--- src/rtl/pipeline_step_controller.sv ---
// ---------------------------------------------------------------------------
// pipeline_step_controller
//   Execution sequencer for the 5-stage pipeline. Consumes command bytes from
//   the debug UART rx FIFO and drives the single enable that advances every
//   pipeline stage. Supports continuous run ('c'), single step ('s'),
//   run-N-cycles ('n' N), one PC breakpoint ('b' hi lo / 'r' clear), stop
//   from the host ('h') and stop on a halt opcode. Every stop is followed by
//   a state dump request; new commands wait until the dump has completed.
//
// Ports
//   clock, reset     : system clock, synchronous active-high reset
//   cmd_data/valid   : command byte and FIFO-not-empty from the UART rx FIFO
//   cmd_ready        : FIFO pop (byte consumed when cmd_valid & cmd_ready)
//   pc               : current IF-stage PC
//   instruccion      : instruction currently in IF/ID
//   pipeline_enable  : pipeline advances on edges where this is 1
//   halted           : 1 while idle and accepting commands
//   dump_request     : one-cycle pulse asking the debug unit to send state
//   dump_done        : debug unit finished transmission (one-cycle pulse)
//   cycle_count      : enabled cycles since reset (wraps)
//   state_debug      : encoded FSM state
// ---------------------------------------------------------------------------
module pipeline_step_controller #(
   parameter int         PC_WIDTH    = 11,
   parameter int         CNT_WIDTH   = 16,
   parameter logic [5:0] HALT_OPCODE = 6'b111111
) (
   input  logic                 clock,
   input  logic                 reset,
   input  logic [7:0]           cmd_data,
   input  logic                 cmd_valid,
   output logic                 cmd_ready,
   input  logic [PC_WIDTH-1:0]  pc,
   input  logic [31:0]          instruccion,
   output logic                 pipeline_enable,
   output logic                 halted,
   output logic                 dump_request,
   input  logic                 dump_done,
   output logic [CNT_WIDTH-1:0] cycle_count,
   output logic [2:0]           state_debug
);

   localparam logic [2:0] S_IDLE  = 3'd0;
   localparam logic [2:0] S_RUN   = 3'd1;
   localparam logic [2:0] S_STEP  = 3'd2;
   localparam logic [2:0] S_RUN_N = 3'd3;
   localparam logic [2:0] S_ARG1  = 3'd4;
   localparam logic [2:0] S_ARG2  = 3'd5;
   localparam logic [2:0] S_DUMP  = 3'd6;

   localparam logic [7:0] CMD_RUN   = 8'h63;  // 'c'
   localparam logic [7:0] CMD_STEP  = 8'h73;  // 's'
   localparam logic [7:0] CMD_RUN_N = 8'h6E;  // 'n'
   localparam logic [7:0] CMD_BP    = 8'h62;  // 'b'
   localparam logic [7:0] CMD_CLRBP = 8'h72;  // 'r'
   localparam logic [7:0] CMD_HALT  = 8'h68;  // 'h'

   logic [2:0]           state_q, state_d;
   logic                 bp_valid_q, bp_valid_d;
   logic [PC_WIDTH-1:0]  bp_addr_q, bp_addr_d;
   logic [7:0]           run_cnt_q, run_cnt_d;
   logic                 skip_q, skip_d;
   logic [7:0]           arg_hi_q, arg_hi_d;
   logic                 arg_is_bp_q, arg_is_bp_d;
   logic                 dump_first_q, dump_first_d;
   logic [CNT_WIDTH-1:0] cycle_count_q, cycle_count_d;

   logic in_run;
   logic stop_hit;
   logic pop;
   logic halt_cmd;

   // Only the opcode field of the instruction matters here.
   logic unused_instr_bits;
   assign unused_instr_bits = ^instruccion[25:0];

   // State register and all controller flops.
   always_ff @(posedge clock) begin
      if (reset) begin
         state_q       <= S_IDLE;
         bp_valid_q    <= 1'b0;
         bp_addr_q     <= '0;
         run_cnt_q     <= '0;
         skip_q        <= 1'b0;
         arg_hi_q      <= '0;
         arg_is_bp_q   <= 1'b0;
         dump_first_q  <= 1'b0;
         cycle_count_q <= '0;
      end else begin
         state_q       <= state_d;
         bp_valid_q    <= bp_valid_d;
         bp_addr_q     <= bp_addr_d;
         run_cnt_q     <= run_cnt_d;
         skip_q        <= skip_d;
         arg_hi_q      <= arg_hi_d;
         arg_is_bp_q   <= arg_is_bp_d;
         dump_first_q  <= dump_first_d;
         cycle_count_q <= cycle_count_d;
      end
   end

   // Outputs, decoded from the current state.
   always_comb begin
      in_run   = (state_q == S_RUN) || (state_q == S_RUN_N);
      // The first cycle after (re)entering a run is always executed so that
      // resuming from a breakpoint or halt opcode makes forward progress.
      stop_hit = in_run && !skip_q &&
                 ((bp_valid_q && (pc == bp_addr_q)) ||
                  (instruccion[31:26] == HALT_OPCODE));

      pipeline_enable = 1'b0;
      cmd_ready       = 1'b0;
      case (state_q)
         S_IDLE, S_ARG1, S_ARG2: cmd_ready = 1'b1;
         S_RUN, S_RUN_N: begin
            cmd_ready       = 1'b1;
            pipeline_enable = !stop_hit;
         end
         S_STEP:  pipeline_enable = 1'b1;
         default: ;
      endcase

      pop          = cmd_valid && cmd_ready;
      halt_cmd     = pop && (cmd_data == CMD_HALT);
      halted       = (state_q == S_IDLE);
      dump_request = dump_first_q;
      cycle_count  = cycle_count_q;
      state_debug  = state_q;
   end

   // Next-state and register update logic.
   always_comb begin
      state_d       = state_q;
      bp_valid_d    = bp_valid_q;
      bp_addr_d     = bp_addr_q;
      run_cnt_d     = run_cnt_q;
      arg_hi_d      = arg_hi_q;
      arg_is_bp_d   = arg_is_bp_q;
      cycle_count_d = pipeline_enable ? cycle_count_q + CNT_WIDTH'(1) : cycle_count_q;

      case (state_q)
         S_IDLE: begin
            if (pop) begin
               case (cmd_data)
                  CMD_RUN:   state_d = S_RUN;
                  CMD_STEP:  state_d = S_STEP;
                  CMD_RUN_N: begin
                     state_d     = S_ARG1;
                     arg_is_bp_d = 1'b0;
                  end
                  CMD_BP: begin
                     state_d     = S_ARG1;
                     arg_is_bp_d = 1'b1;
                  end
                  CMD_CLRBP: bp_valid_d = 1'b0;
                  default:   ;
               endcase
            end
         end
         S_ARG1: begin
            if (pop) begin
               if (arg_is_bp_q) begin
                  arg_hi_d = cmd_data;
                  state_d  = S_ARG2;
               end else begin
                  run_cnt_d = cmd_data;
                  state_d   = (cmd_data == 8'd0) ? S_IDLE : S_RUN_N;
               end
            end
         end
         S_ARG2: begin
            if (pop) begin
               bp_addr_d  = PC_WIDTH'({arg_hi_q, cmd_data});
               bp_valid_d = 1'b1;
               state_d    = S_IDLE;
            end
         end
         S_RUN: begin
            if (stop_hit || halt_cmd) state_d = S_DUMP;
         end
         S_RUN_N: begin
            if (pipeline_enable) run_cnt_d = run_cnt_q - 8'd1;
            // Early stops discard whatever count is left.
            if (stop_hit || halt_cmd || (pipeline_enable && run_cnt_q == 8'd1)) begin
               state_d   = S_DUMP;
               run_cnt_d = '0;
            end
         end
         S_STEP: state_d = S_DUMP;
         S_DUMP: begin
            if (dump_done) state_d = S_IDLE;
         end
         default: state_d = S_IDLE;
      endcase

      skip_d       = ((state_d == S_RUN) || (state_d == S_RUN_N)) && !in_run;
      dump_first_d = (state_d == S_DUMP) && (state_q != S_DUMP);
   end

endmodule

--- config.mk ---
export PLATFORM = asap7
export DESIGN_NAME = pipeline_step_controller
export DESIGN_NICKNAME = d
export VERILOG_FILES = /design/src/rtl/pipeline_step_controller.sv
export SDC_FILE = /design/constraint.sdc
export NUM_CORES = 1
export LEC_CHECK = 0
export BUFFER_PORTS_ARGS = -buffer_cell BUFx2_ASAP7_75t_R
export CAP_MARGIN = 25
export CORE_MARGIN = 2.5
export CORE_UTILIZATION = 30
export CORNER = WC
export CTS_BUF_LIST = BUFx4_ASAP7_75t_R BUFx8_ASAP7_75t_R
export DETAILED_ROUTE_END_ITERATION = 10
export GPL_ROUTABILITY_DRIVEN = 1
export GPL_TIMING_DRIVEN = 0
export PLACE_DENSITY = 0.52
export SYNTH_ARGS = -nofsm -noshare
export SYNTH_HDL_FRONTEND = slang
export SYNTH_SLANG_ARGS = --single-unit
--- constraint.sdc ---
# times in ps, capacitances in fF
create_clock -name clock -period 610 [get_ports clock]
set_input_delay 122 -clock clock [delete_from_list [all_inputs] [get_ports clock]]
set_output_delay 122 -clock clock [all_outputs]
set_load 0.5 [all_outputs]
==> metrics.yaml, run 1 <==
worst_setup_path:
  critPathArrivalTime_ps: 464
  cp_cell_sequence: "BUFx12f -> INVx8 -> AND5x1 -> AND4x2 -> BUFx3 -> NOR2x1 -> BUFx2"
  startpoint_type: "flop"
  endpoint_kind: "output port"
  worst_path_largest_cell_delay_ps: 96
  slowest_stage: "DFFHQNx1"
  criticalPathCategory: "reg2out"
  crit_required_ps: 488
  crit_fanout: 10
clock_network:
  root_buffer: "BUFx4"
  hold_buffers: 0
  cts.path.max_buffers: 2
  htreeDepth: 2
  postCtsSetupBuffers: 0
  clock-sinks: 45
  cts.clk_slew.worst_paths_ps: 40
  cts_resized: 0
  cts_buffers: 5
  cts_tree: "done"
  clk_latency_ps: 85
pwr:
  power_frac_seq_pct: 57.0
  combinationalPowerShare_pct: 8.8
  switching_share_pct: 23.0
  power.internal_mw: 0.0923
  power.density_nw_per_um2: 2550
  power_switching_mw: 0.0278
  pwr-share-clk_pct: 34.2
  peakVddDrop_uv: 827
  power.leakage_nw: 687
timing:
  fin_crit_sh_pct: 96.0
  fin_skew_ps: 5.16
  layout_min_cycle_time_ps: 586
  slew_viol_final: 0
  setup_viol: 0
  tightest_slew_ps: 98.2
  slew_headroom_pct: 69.3
  rsz0062_at_grt: "false"
  tns_ps: 0
  max_freq_mhz: 1710
  hold_viol_final: 0
yosys:
  yosysUniqueCellTypes: 33
  ys_ff_latch: 45
  yosysTopAreaCellShare_pct: 32.4
  postSynthAreaPerCell_sq_um: 0.123
  syn_inst: 330
  syn_nets: 385
  synthesis.area_sq_um: 40.5
  yosysWarningCount: 1
  yosysTopAreaCell: "DFFHQNx1"
  synth_seq_area_share_pct: 32.4
  synthTopCellsByArea: "DFFHQNx1 (32%), OA211x2 (6.6%), NAND2x1 (5.6%)"
final_layout:
  seqCellArea_sq_um: 13.1
  drive_gt1_share_pct: 42.1
  fill_cells: 679
  final_cells: 471
  syn2layout_area_growth_pct: 17.0
  nNetsFinal: 441
  multi_input_area_sq_um: 22.3
  diodes: 0
placement:
  finalWeightedCongestion: 0.546
  portBuffers: 49
  dpl.hpwl_um: 759
  placedCellCount: 463
floorplan:
  pin_count: 78
  die-area_sq_um: 276
  start_util_pct: 30.9
  dieWidth_um: 16.6
  dieHeight_um: 16.6
  fp.coreArea_sq_um: 131
  rows: 42
global_route:
  grt_pass1_vias: 2854
  grt_pass1_wl_um: 1480
  track_usage_pct: 4.22
  overflow: 0
  grt_max_degree: 14
routing:
  routedWlPerCell_um: 2.03
  postRouteAntennaNets: 0
  initialDrtViolationCount: 60
  via_count: 3006
  drc: 0
  drt_first_pass_iters: 2
  drt-total-wl_um: 958
  viasPerCell: 6.38
run_status:
  status: "completed"
min_path:
  hold_class: "in2reg"
flow_run:
  maxCapViolations: 0
==> kinds of logic after synthesis <==
kind of cell | synth area share, %
AO/OA/AOI/OAI | 18.6
AND/OR/NAND/NOR | 28.9
flip-flops | 32.4
XOR/XNOR | 7.63
buffers and inverters | 12.5
==> placed cells by master (no fill, tap or decap), drive strengths merged, types with 5 or more instances in the layout <==
master,synthesis,routed
XOR2,11,11
AOI21,8,8
OAI21,5,5
AND4,16,16
AND2,15,15
BUF,37,93
AO21,20,20
OR5,7,7
OR3,13,13
OR2,5,5
DFFHQN,45,45
OA211,23,23
XNOR2,8,8
NAND2,26,26
NOR2,6,6
INV,38,39
OR4,10,10
AND3,22,22
==> stage by stage <==
| step | utilization (%) | hold slack [ps] | power (mW) | worst slack, ps | area (sq um) |
|---|---|---|---|---|---|
| 3_5_place_dp | 35.5 | 99.7 | 0.0825 | 70.2 | 46.5 |
| 2_1_floorplan | - | 94.5 | 0.0780 | 155 | 40.5 |
| 3_3_place_gp | 35.5 | 101 | 0.0825 | 69.2 | 46.5 |
| 6_report | 36.2 | 71.1 | 0.121 | 24.3 | 47.4 |
| 5_1_grt | 36.2 | 66.8 | 0.125 | 4.21 | 47.4 |
| 4_1_cts | 36.2 | 67.8 | 0.122 | 19.7 | 47.4 |
==> layer usage <==
| layer | routed length, um | track usage [%] | up-vias | part of all wire, % |
|---|---|---|---|---|
| M1 | - | - | 1240 | - |
| M2 | 401 | 9.32 | 1573 | 42 |
| M3 | 406 | 7.41 | 162 | 42 |
| M4 | 102 | 2.22 | 31 | 11 |
| M5 | 47 | 1.78 | 0 | 4.9 |
| M6 | 0 | 0 | 0 | 0 |
| M7 | 0 | 0 | - | 0 |
==> Yosys cell counts <==
library cell / instances
DFFHQNx1: 45
INVx1: 36
BUFx2: 26
NAND2x1: 26
OA211x2: 23
AND3x1: 22
AO21x1: 20
AND2x2: 15
AND4x1: 15
OR3x1: 13
OR4x1: 10
XOR2x2: 10
AOI21x1: 8
OR5x1: 7
BUFx3: 6
NOR2x1: 6
XNOR2x2: 6
OAI21x1: 5
OR2x2: 5
AND5x1: 4
BUFx6f: 4
OA21x2: 4
AOI211x1: 2
OA31x2: 2
XNOR2x1: 2
AND4x2: 1
AO221x1: 1
AO31x2: 1
BUFx12f: 1
INVx2: 1
INVx8: 1
NOR3x1: 1
XOR2x1: 1
==> power by group through the flow <==
stage / Combinational (mW) / Clock (mW) / Sequential (mW)
5_1_grt: 0.0113 / 0.0446 / 0.0687
3_3_place_gp: 0.0107 / 0 / 0.0717
4_1_cts: 0.0108 / 0.0426 / 0.0687
6_report: 0.0107 / 0.0413 / 0.0688
2_1_floorplan: 0.00628 / 0 / 0.0717
3_5_place_dp: 0.0107 / 0 / 0.0717
==> cell type report <==
class	instances	area share (%)
buffer	37	6.89
sequential	45	27.7
multi-input combinational	210	47.1
clock inverter	1	0.154
timing repair buffer	49	7.54
tap	84	5.17
clock buffer	7	1.66
inverter	38	3.75
==> registers in the layout, summed over array words and instances (netlist names) <==
register	count
bp_addr_q	11
cycle_count	16
state_debug	3
bp_valid_q	1
skip_q	1
arg_hi_q	3
run_cnt_q	8
arg_is_bp_q	1
dump_request	1
==> worst max-delay path: cells and delay by family, from the launching register on <==
family,cells,cell delay (ps)
DFF,1,96
buffers and inverters,4,134
and+or+nand+nor,3,146
==> final timing paths <==
check | endpoint | slack (ps) | start | cells after the start
worst max-delay path | pipeline_enable | 24 | state_debug[0]$_SDFF_PP0_ | 7
worst min-delay path | bp_valid_q$_SDFFE_PP0P_ | 71 | reset | 2
worst min register to register | bp_valid_q$_SDFFE_PP0P_ | 99 | bp_valid_q$_SDFFE_PP0P_ | 2
worst max register to register | run_cnt_q[6]$_SDFFE_PP0P_ | 134 | run_cnt_q[3]$_SDFFE_PP0P_ | 7
Power figures use the tool's default switching activity.
==> run 2, diff against run 1 <==
- CELL_PAD_IN_SITES_DETAIL_PLACEMENT: unset -> 1
- CELL_PAD_IN_SITES_GLOBAL_PLACEMENT: unset -> 2
- PLACE_DENSITY: 0.52 -> 0.75
==> run 2 against run 1 <==
Net effect:
- fmax up 1.0%
- first-iteration DRC count is 5.0% higher
- critical path depth fell by 1
- via count rose by 1.3%
- global-route usage up 0.15 points
- die area is the same
- count of clock-buffer cells in the layout fell by 2
- worst setup slack gained 6.0 ps
- register-to-register slack worse by 46 ps
- clock power is 6.8% lower
- largest cell class unchanged
==> metrics.yaml, run 2 (same netlist as run 1, synthesis figures left out) <==
routing:
  routedWlPerCell_um: 2.15
  initialDrtViolationCount: 63
  postRouteAntennaNets: 0
  viasPerCell: 6.48
  drt_first_pass_iters: 4
  via_count: 3046
  drc: 0
  drt-total-wl_um: 1010
floorplan:
  pin_count: 78
  rows: 42
  fp.coreArea_sq_um: 131
  dieHeight_um: 16.6
  dieWidth_um: 16.6
  die-area_sq_um: 276
  start_util_pct: 30.9
clock_network:
  root_buffer: "BUFx4"
  hold_buffers: 0
  cts.clk_slew.worst_paths_ps: 44
  postCtsSetupBuffers: 0
  clk_latency_ps: 85
  htreeDepth: 2
  clock-sinks: 45
  cts.path.max_buffers: 2
  cts_resized: 0
  cts_buffers: 5
  cts_tree: "done"
worst_setup_path:
  r2r-start: "state_debug[0]$_SDFF_PP0_"
  startpoint_type: "flop"
  ff2ff_path_depth: 8
  slowest_stage: "DFFHQNx1"
  critPathArrivalTime_ps: 458
  cp_cell_sequence: "BUFx12f -> INVx8 -> AND5x1 -> AND4x2 -> NOR2x1 -> BUFx2"
  crit_end: "pipeline_enable"
  critPathLaunch: "state_debug[0]$_SDFF_PP0_"
  criticalPathCategory: "reg2out"
  r2r_setup_slack_ps: 88
  worst_path_largest_cell_delay_ps: 98
  crit_fanout: 13
  r2r-end: "run_cnt_q[6]$_SDFFE_PP0P_"
  crit_required_ps: 488
  endpoint_kind: "output port"
timing:
  slew_viol_final: 0
  whs_ps: 68.1
  hold_viol_final: 0
  fin_ws_ps: 30.3
  setup_viol: 0
  tns_ps: 0
  fin_skew_ps: 6.14
  rsz0062_at_grt: "false"
  tightest_slew_ps: 115
  max_freq_mhz: 1730
  slew_headroom_pct: 64.1
  fin_crit_sh_pct: 95.0
  layout_min_cycle_time_ps: 580
final_layout:
  layout_commonest_cell: "BUFx2"
  drive_gt1_share_pct: 42.0
  layout_common_cells: "BUFx2 (75), DFFHQNx1 (45), INVx1 (36)"
  nNetsFinal: 440
  syn2layout_area_growth_pct: 16.6
  utilization_pct: 36.0
  diodes: 0
  largest_register_ffs: 16
  final_cells: 470
pwr:
  power_frac_seq_pct: 58.3
  power.internal_mw: 0.0872
  power.density_nw_per_um2: 2490
  power.leakage_nw: 681
  power_switching_mw: 0.0299
  peakVddDrop_uv: 926
  combinationalPowerShare_pct: 9.0
  pwr-share-clk_pct: 32.7
  switching_share_pct: 25.4
placement:
  dpl.hpwl_um: 791
  placedCellCount: 463
  pre_cts_slack_ps: 66.8
  finalWeightedCongestion: 0.543
  portBuffers: 49
global_route:
  grt_pass1_vias: 2934
  grt_pass1_wl_um: 1560
  grt_max_degree: 16
  track_usage_pct: 4.37
  overflow: 0
min_path:
  hold_class: "in2reg"
flow_run:
  maxCapViolations: 0
run_status:
  status: "completed"
[run 2: cell count changes in the layout (fill, tap and decap cells not counted)]
cell / before / now
BUFx3: 6 / 5
BUFx4: 6 / 5
BUFx8: 1 / 0
INVx4: 0 / 1
INVx5: 0 / 1
[run 2: worst min-delay path by stage]
stage / slack (ps) / end / depth (start not counted) / from
after floorplan: 94 / bp_valid_q$_SDFFE_PP0P_ / 2 / bp_valid_q$_SDFFE_PP0P_
after global placement: 102 / bp_valid_q$_SDFFE_PP0P_ / 2 / bp_valid_q$_SDFFE_PP0P_
after detailed placement: 101 / bp_valid_q$_SDFFE_PP0P_ / 2 / bp_valid_q$_SDFFE_PP0P_
after CTS: 66 / cycle_count[10]$_SDFFE_PP0P_ / 2 / reset
after global routing: 66 / cycle_count[10]$_SDFFE_PP0P_ / 2 / reset
final: 68 / cycle_count[10]$_SDFFE_PP0P_ / 2 / reset
[run 2: power by group through the flow]
stage | combinational [mW] | clock (mW) | sequential (mW)
floorplan | 0.00628 | 0 | 0.0717
global placement | 0.0106 | 0 | 0.0717
detailed placement | 0.0107 | 0 | 0.0717
CTS | 0.0107 | 0.0403 | 0.0687
global route | 0.0112 | 0.0420 | 0.0687
finish | 0.0106 | 0.0385 | 0.0687
[run 2: cell type report]
type	instances	area (sq um)
plain buffers	36	3.18
clock buffers	5	0.510
clock inverters	3	0.262
fillers	819	83.8
inverters	38	1.78
multi-input cells	210	22.3
flip-flops and latches	45	13.1
well taps	84	2.45
repair buffers	49	3.57
[run 2: stage by stage]
| step | area, sq um | total power [mW] |
|---|---|---|
| after global placement | 46.5 | 0.0824 |
| final | 47.2 | 0.118 |
| after global routing | 47.2 | 0.122 |
| after detailed placement | 46.5 | 0.0825 |
| after floorplan | 40.5 | 0.0780 |
| after CTS | 47.3 | 0.120 |
[run 2: worst max-delay path: cells and delay by family, from the launching register on]
family / cells / cell delay, ps
buffers and inverters: 3 / 91
DFF: 1 / 98
and+or+nand+nor: 3 / 178
[run 2: routing by layer]
metal  part of all wire, %  wire length [um]  global-route usage, %
M2                      44               445                   10.1
M3                      45               451                   7.86
M4                     5.3                54                   1.25
M5                     6.0                61                   2.14
M6                       0                 0                      0
M7                       0                 0                      0
==> run 3, diff against run 2 <==
- ABC_AREA: unset -> 1
- CTS_CLUSTER_DIAMETER: unset -> 20
- PLACE_DENSITY: 0.75 -> 0.74
- SKIP_LAST_GASP: unset -> 1
==> run 3 against run 2 <==
Net effect:
- combinational power rose to 4.1 times the previous value
- hold slack improved by 15 ps
- sequential share of layout area down 2.8 points
- via count rose by 5.8%
- fmax grew 0.68%
- total power rose by 37%
- non-clock buffer count down 5
- design area grew 11%
- sequential cell count did not move
- largest cell class unchanged
- sequential power increased by 11%
- critical path depth up 2
- cell count grew 13%
==> metrics.yaml, run 3 <==
run_status:
  status: "completed"
placement:
  dpl.hpwl_um: 853
  finalWeightedCongestion: 0.538
  portBuffers: 50
  placedCellCount: 520
yosys:
  yosys-top-cells-count: "INVx1 (49), DFFHQNx1 (45), NAND2x1 (45)"
  synthTopCellsByArea: "DFFHQNx1 (29%), NAND2x1 (8.7%), NOR2x1 (6.6%)"
  synthesis.area_sq_um: 45.3
  synthArstFlopShare_pct: 0
  postSynthAreaPerCell_sq_um: 0.119
  yosys.cell_count.top_type: "INVx1"
  synth_fa_ha_area_share_pct: 0
  syn_nets: 437
  synthSimpleGateAreaFrac_pct: 30.1
  synth_compound_area_share_pct: 20.7
  yosysTopAreaCellShare_pct: 29.0
  syn_inst: 382
  synth_comb_area_leader: "simple AND/OR/NAND/NOR gates"
  synth_seq_area_share_pct: 29.0
  yosysUniqueCellTypes: 31
  ys_ff_latch: 45
  ys.flop_type: "DFFHQNx1"
  yosysTopAreaCell: "DFFHQNx1"
  yosysWarningCount: 1
  synth-xor-area-share_pct: 10.3
routing:
  drc: 0
  viasPerCell: 6.07
  initialDrtViolationCount: 41
  dr_wl_m4_um: 32
  via_count: 3224
  routedWlPerCell_um: 1.97
  postRouteAntennaNets: 0
  drt_first_pass_iters: 3
  dr_wl_m3_um: 491
  drt-total-wl_um: 1050
  drt-m2-wl_um: 432
worst_setup_path:
  r2r_setup_slack_ps: 121
  endpoint_kind: "output port"
  r2r-end: "state_debug[2]$_SDFF_PP0_"
  critPathTopFamily: "buffers and inverters"
  critPathBufInv: 3
  critPathArrivalTime_ps: 454
  crit_required_ps: 488
  ff2ff_path_depth: 11
  worst_path_largest_cell_delay_ps: 100
  crit_fanout: 18
  r2r-start: "bp_addr_q[0]$_SDFFE_PP0P_"
  startpoint_type: "flop"
  slowest_stage: "DFFHQNx1"
  cp_cell_sequence: "OR2x2 -> NAND2x1 -> INVx1 -> NAND3x1 -> OAI21x1 -> AOI21x1 -> BUFx3 -> BUFx2"
  criticalPathCategory: "reg2out"
timing:
  slew_headroom_pct: 59.1
  tns_ps: 0
  rsz0062_at_grt: "false"
  layout_min_cycle_time_ps: 576
  hold_viol_final: 0
  whs_ps: 83.4
  max_freq_mhz: 1740
  setup_viol: 0
  fin_crit_sh_pct: 94.4
  fin_skew_ps: 5.19
  slew_viol_final: 0
  tightest_slew_ps: 131
min_path:
  worstHoldPathCells: 3
  hold_class: "in2reg"
  whs_endpoint: "run_cnt_q[4]$_SDFFE_PP0P_"
  worstHoldStart: "cmd_data[4]"
pwr:
  p_total_mw: 0.162
  peakVddDrop_uv: 823
  power.leakage_nw: 717
  power.density_nw_per_um2: 3080
final_layout:
  final_cells: 531
  nNetsFinal: 497
  syn2layout_area_growth_pct: 16.1
  fill_cells: 900
  drive_gt1_share_pct: 39.3
  diodes: 0
  utilization_pct: 36.3
  layout_commonest_cell: "BUFx2"
  largest_register_ffs: 16
  layout_common_cells: "BUFx2 (76), INVx1 (49), NAND2x1 (45), DFFHQNx1 (45), NOR2x1 (34)"
clock_network:
  clk_latency_ps: 86
  root_buffer: "BUFx4"
  htreeDepth: 2
  clock-sinks: 45
  cts_tree: "done"
  cts.path.max_buffers: 2
  cts_buffers: 5
  cts.clk_slew.worst_paths_ps: 40
  hold_buffers: 0
  cts_resized: 0
floorplan:
  die-area_sq_um: 299
  dieHeight_um: 17.3
  dieWidth_um: 17.3
  fp.coreArea_sq_um: 145
  start_util_pct: 31.2
  rows: 44
  pin_count: 78
global_route:
  overflow: 0
  grt_pass1_vias: 3306
  track_usage_pct: 4.28
  grt_max_degree: 19
  grt_pass1_wl_um: 1650
flow_run:
  maxCapViolations: 0
run 3: worst min-delay path, stage by stage:
cell and delay, ps:
BUFx2 34, AOI21x1 22, AOI21x1 16
run 3: through the flow:
step / instance area (sq um) / setup WS [ps]
2_1_floorplan: 45.3 / 139
3_3_place_gp: 51.5 / 40.6
3_5_place_dp: 51.5 / 35.5
4_1_cts: 52.6 / 24.4
5_1_grt: 52.6 / 9.53
6_report: 52.6 / 34.2
run 3: kinds of logic after synthesis:
| kind of cell | Yosys count |
|---|---|
| compound gates | 88 |
| xor+xnor | 29 |
| buf+inv | 79 |
| flops | 45 |
| simple gates | 141 |
run 3: area by class of cell:
class                   count  area [sq um]  share of cell area, %
clock buffers               7         0.787                   1.50
multi-input cells         258          27.6                   52.6
repair buffers             54          3.94                   7.49
flip-flops and latches     45          13.1                   25.0
inverters                  52          2.36                   4.49
plain buffers              26          2.07                   3.94
clock inverters             1        0.0729                  0.139
well taps                  88          2.57                   4.88
run 3: how the worst max path moves through the flow:
stage,from,slack (ps),to,cells after the start
floorplan,pc[0],139,pipeline_enable,8
global placement,pc[1],41,pipeline_enable,10
detailed placement,pc[1],36,pipeline_enable,10
CTS,bp_addr_q[1]$_SDFFE_PP0P_,24,pipeline_enable,8
global route,bp_addr_q[1]$_SDFFE_PP0P_,10,pipeline_enable,8
finish,bp_addr_q[0]$_SDFFE_PP0P_,34,pipeline_enable,8
run 3: per-layer routing:
| layer | GRT usage (%) | vias to the layer above | share of wire (%) |
|---|---|---|---|
| M7 | 0 | - | 0 |
| M6 | 0 | 0 | 0 |
| M5 | 2.54 | 0 | 8.6 |
| M4 | 1.01 | 50 | 3.1 |
| M3 | 8.31 | 90 | 47 |
| M2 | 8.98 | 1744 | 41 |
| M1 | - | 1340 | - |
run 3: timing repair:
item / 4_1_cts / 5_1_grt
setup buffers: 4 / 0
setup endpoints to repair: 1 / 0
endpoints found under the hold margin: 0 / 0
run 3: report_power, final:
part           switching, mW  internal (mW)  leakage [nW]  total [mW]
Combinational         0.0256         0.0175           589      0.0437
Clock                 0.0232         0.0187          14.3      0.0420
Sequential           0.00333         0.0725           113      0.0760
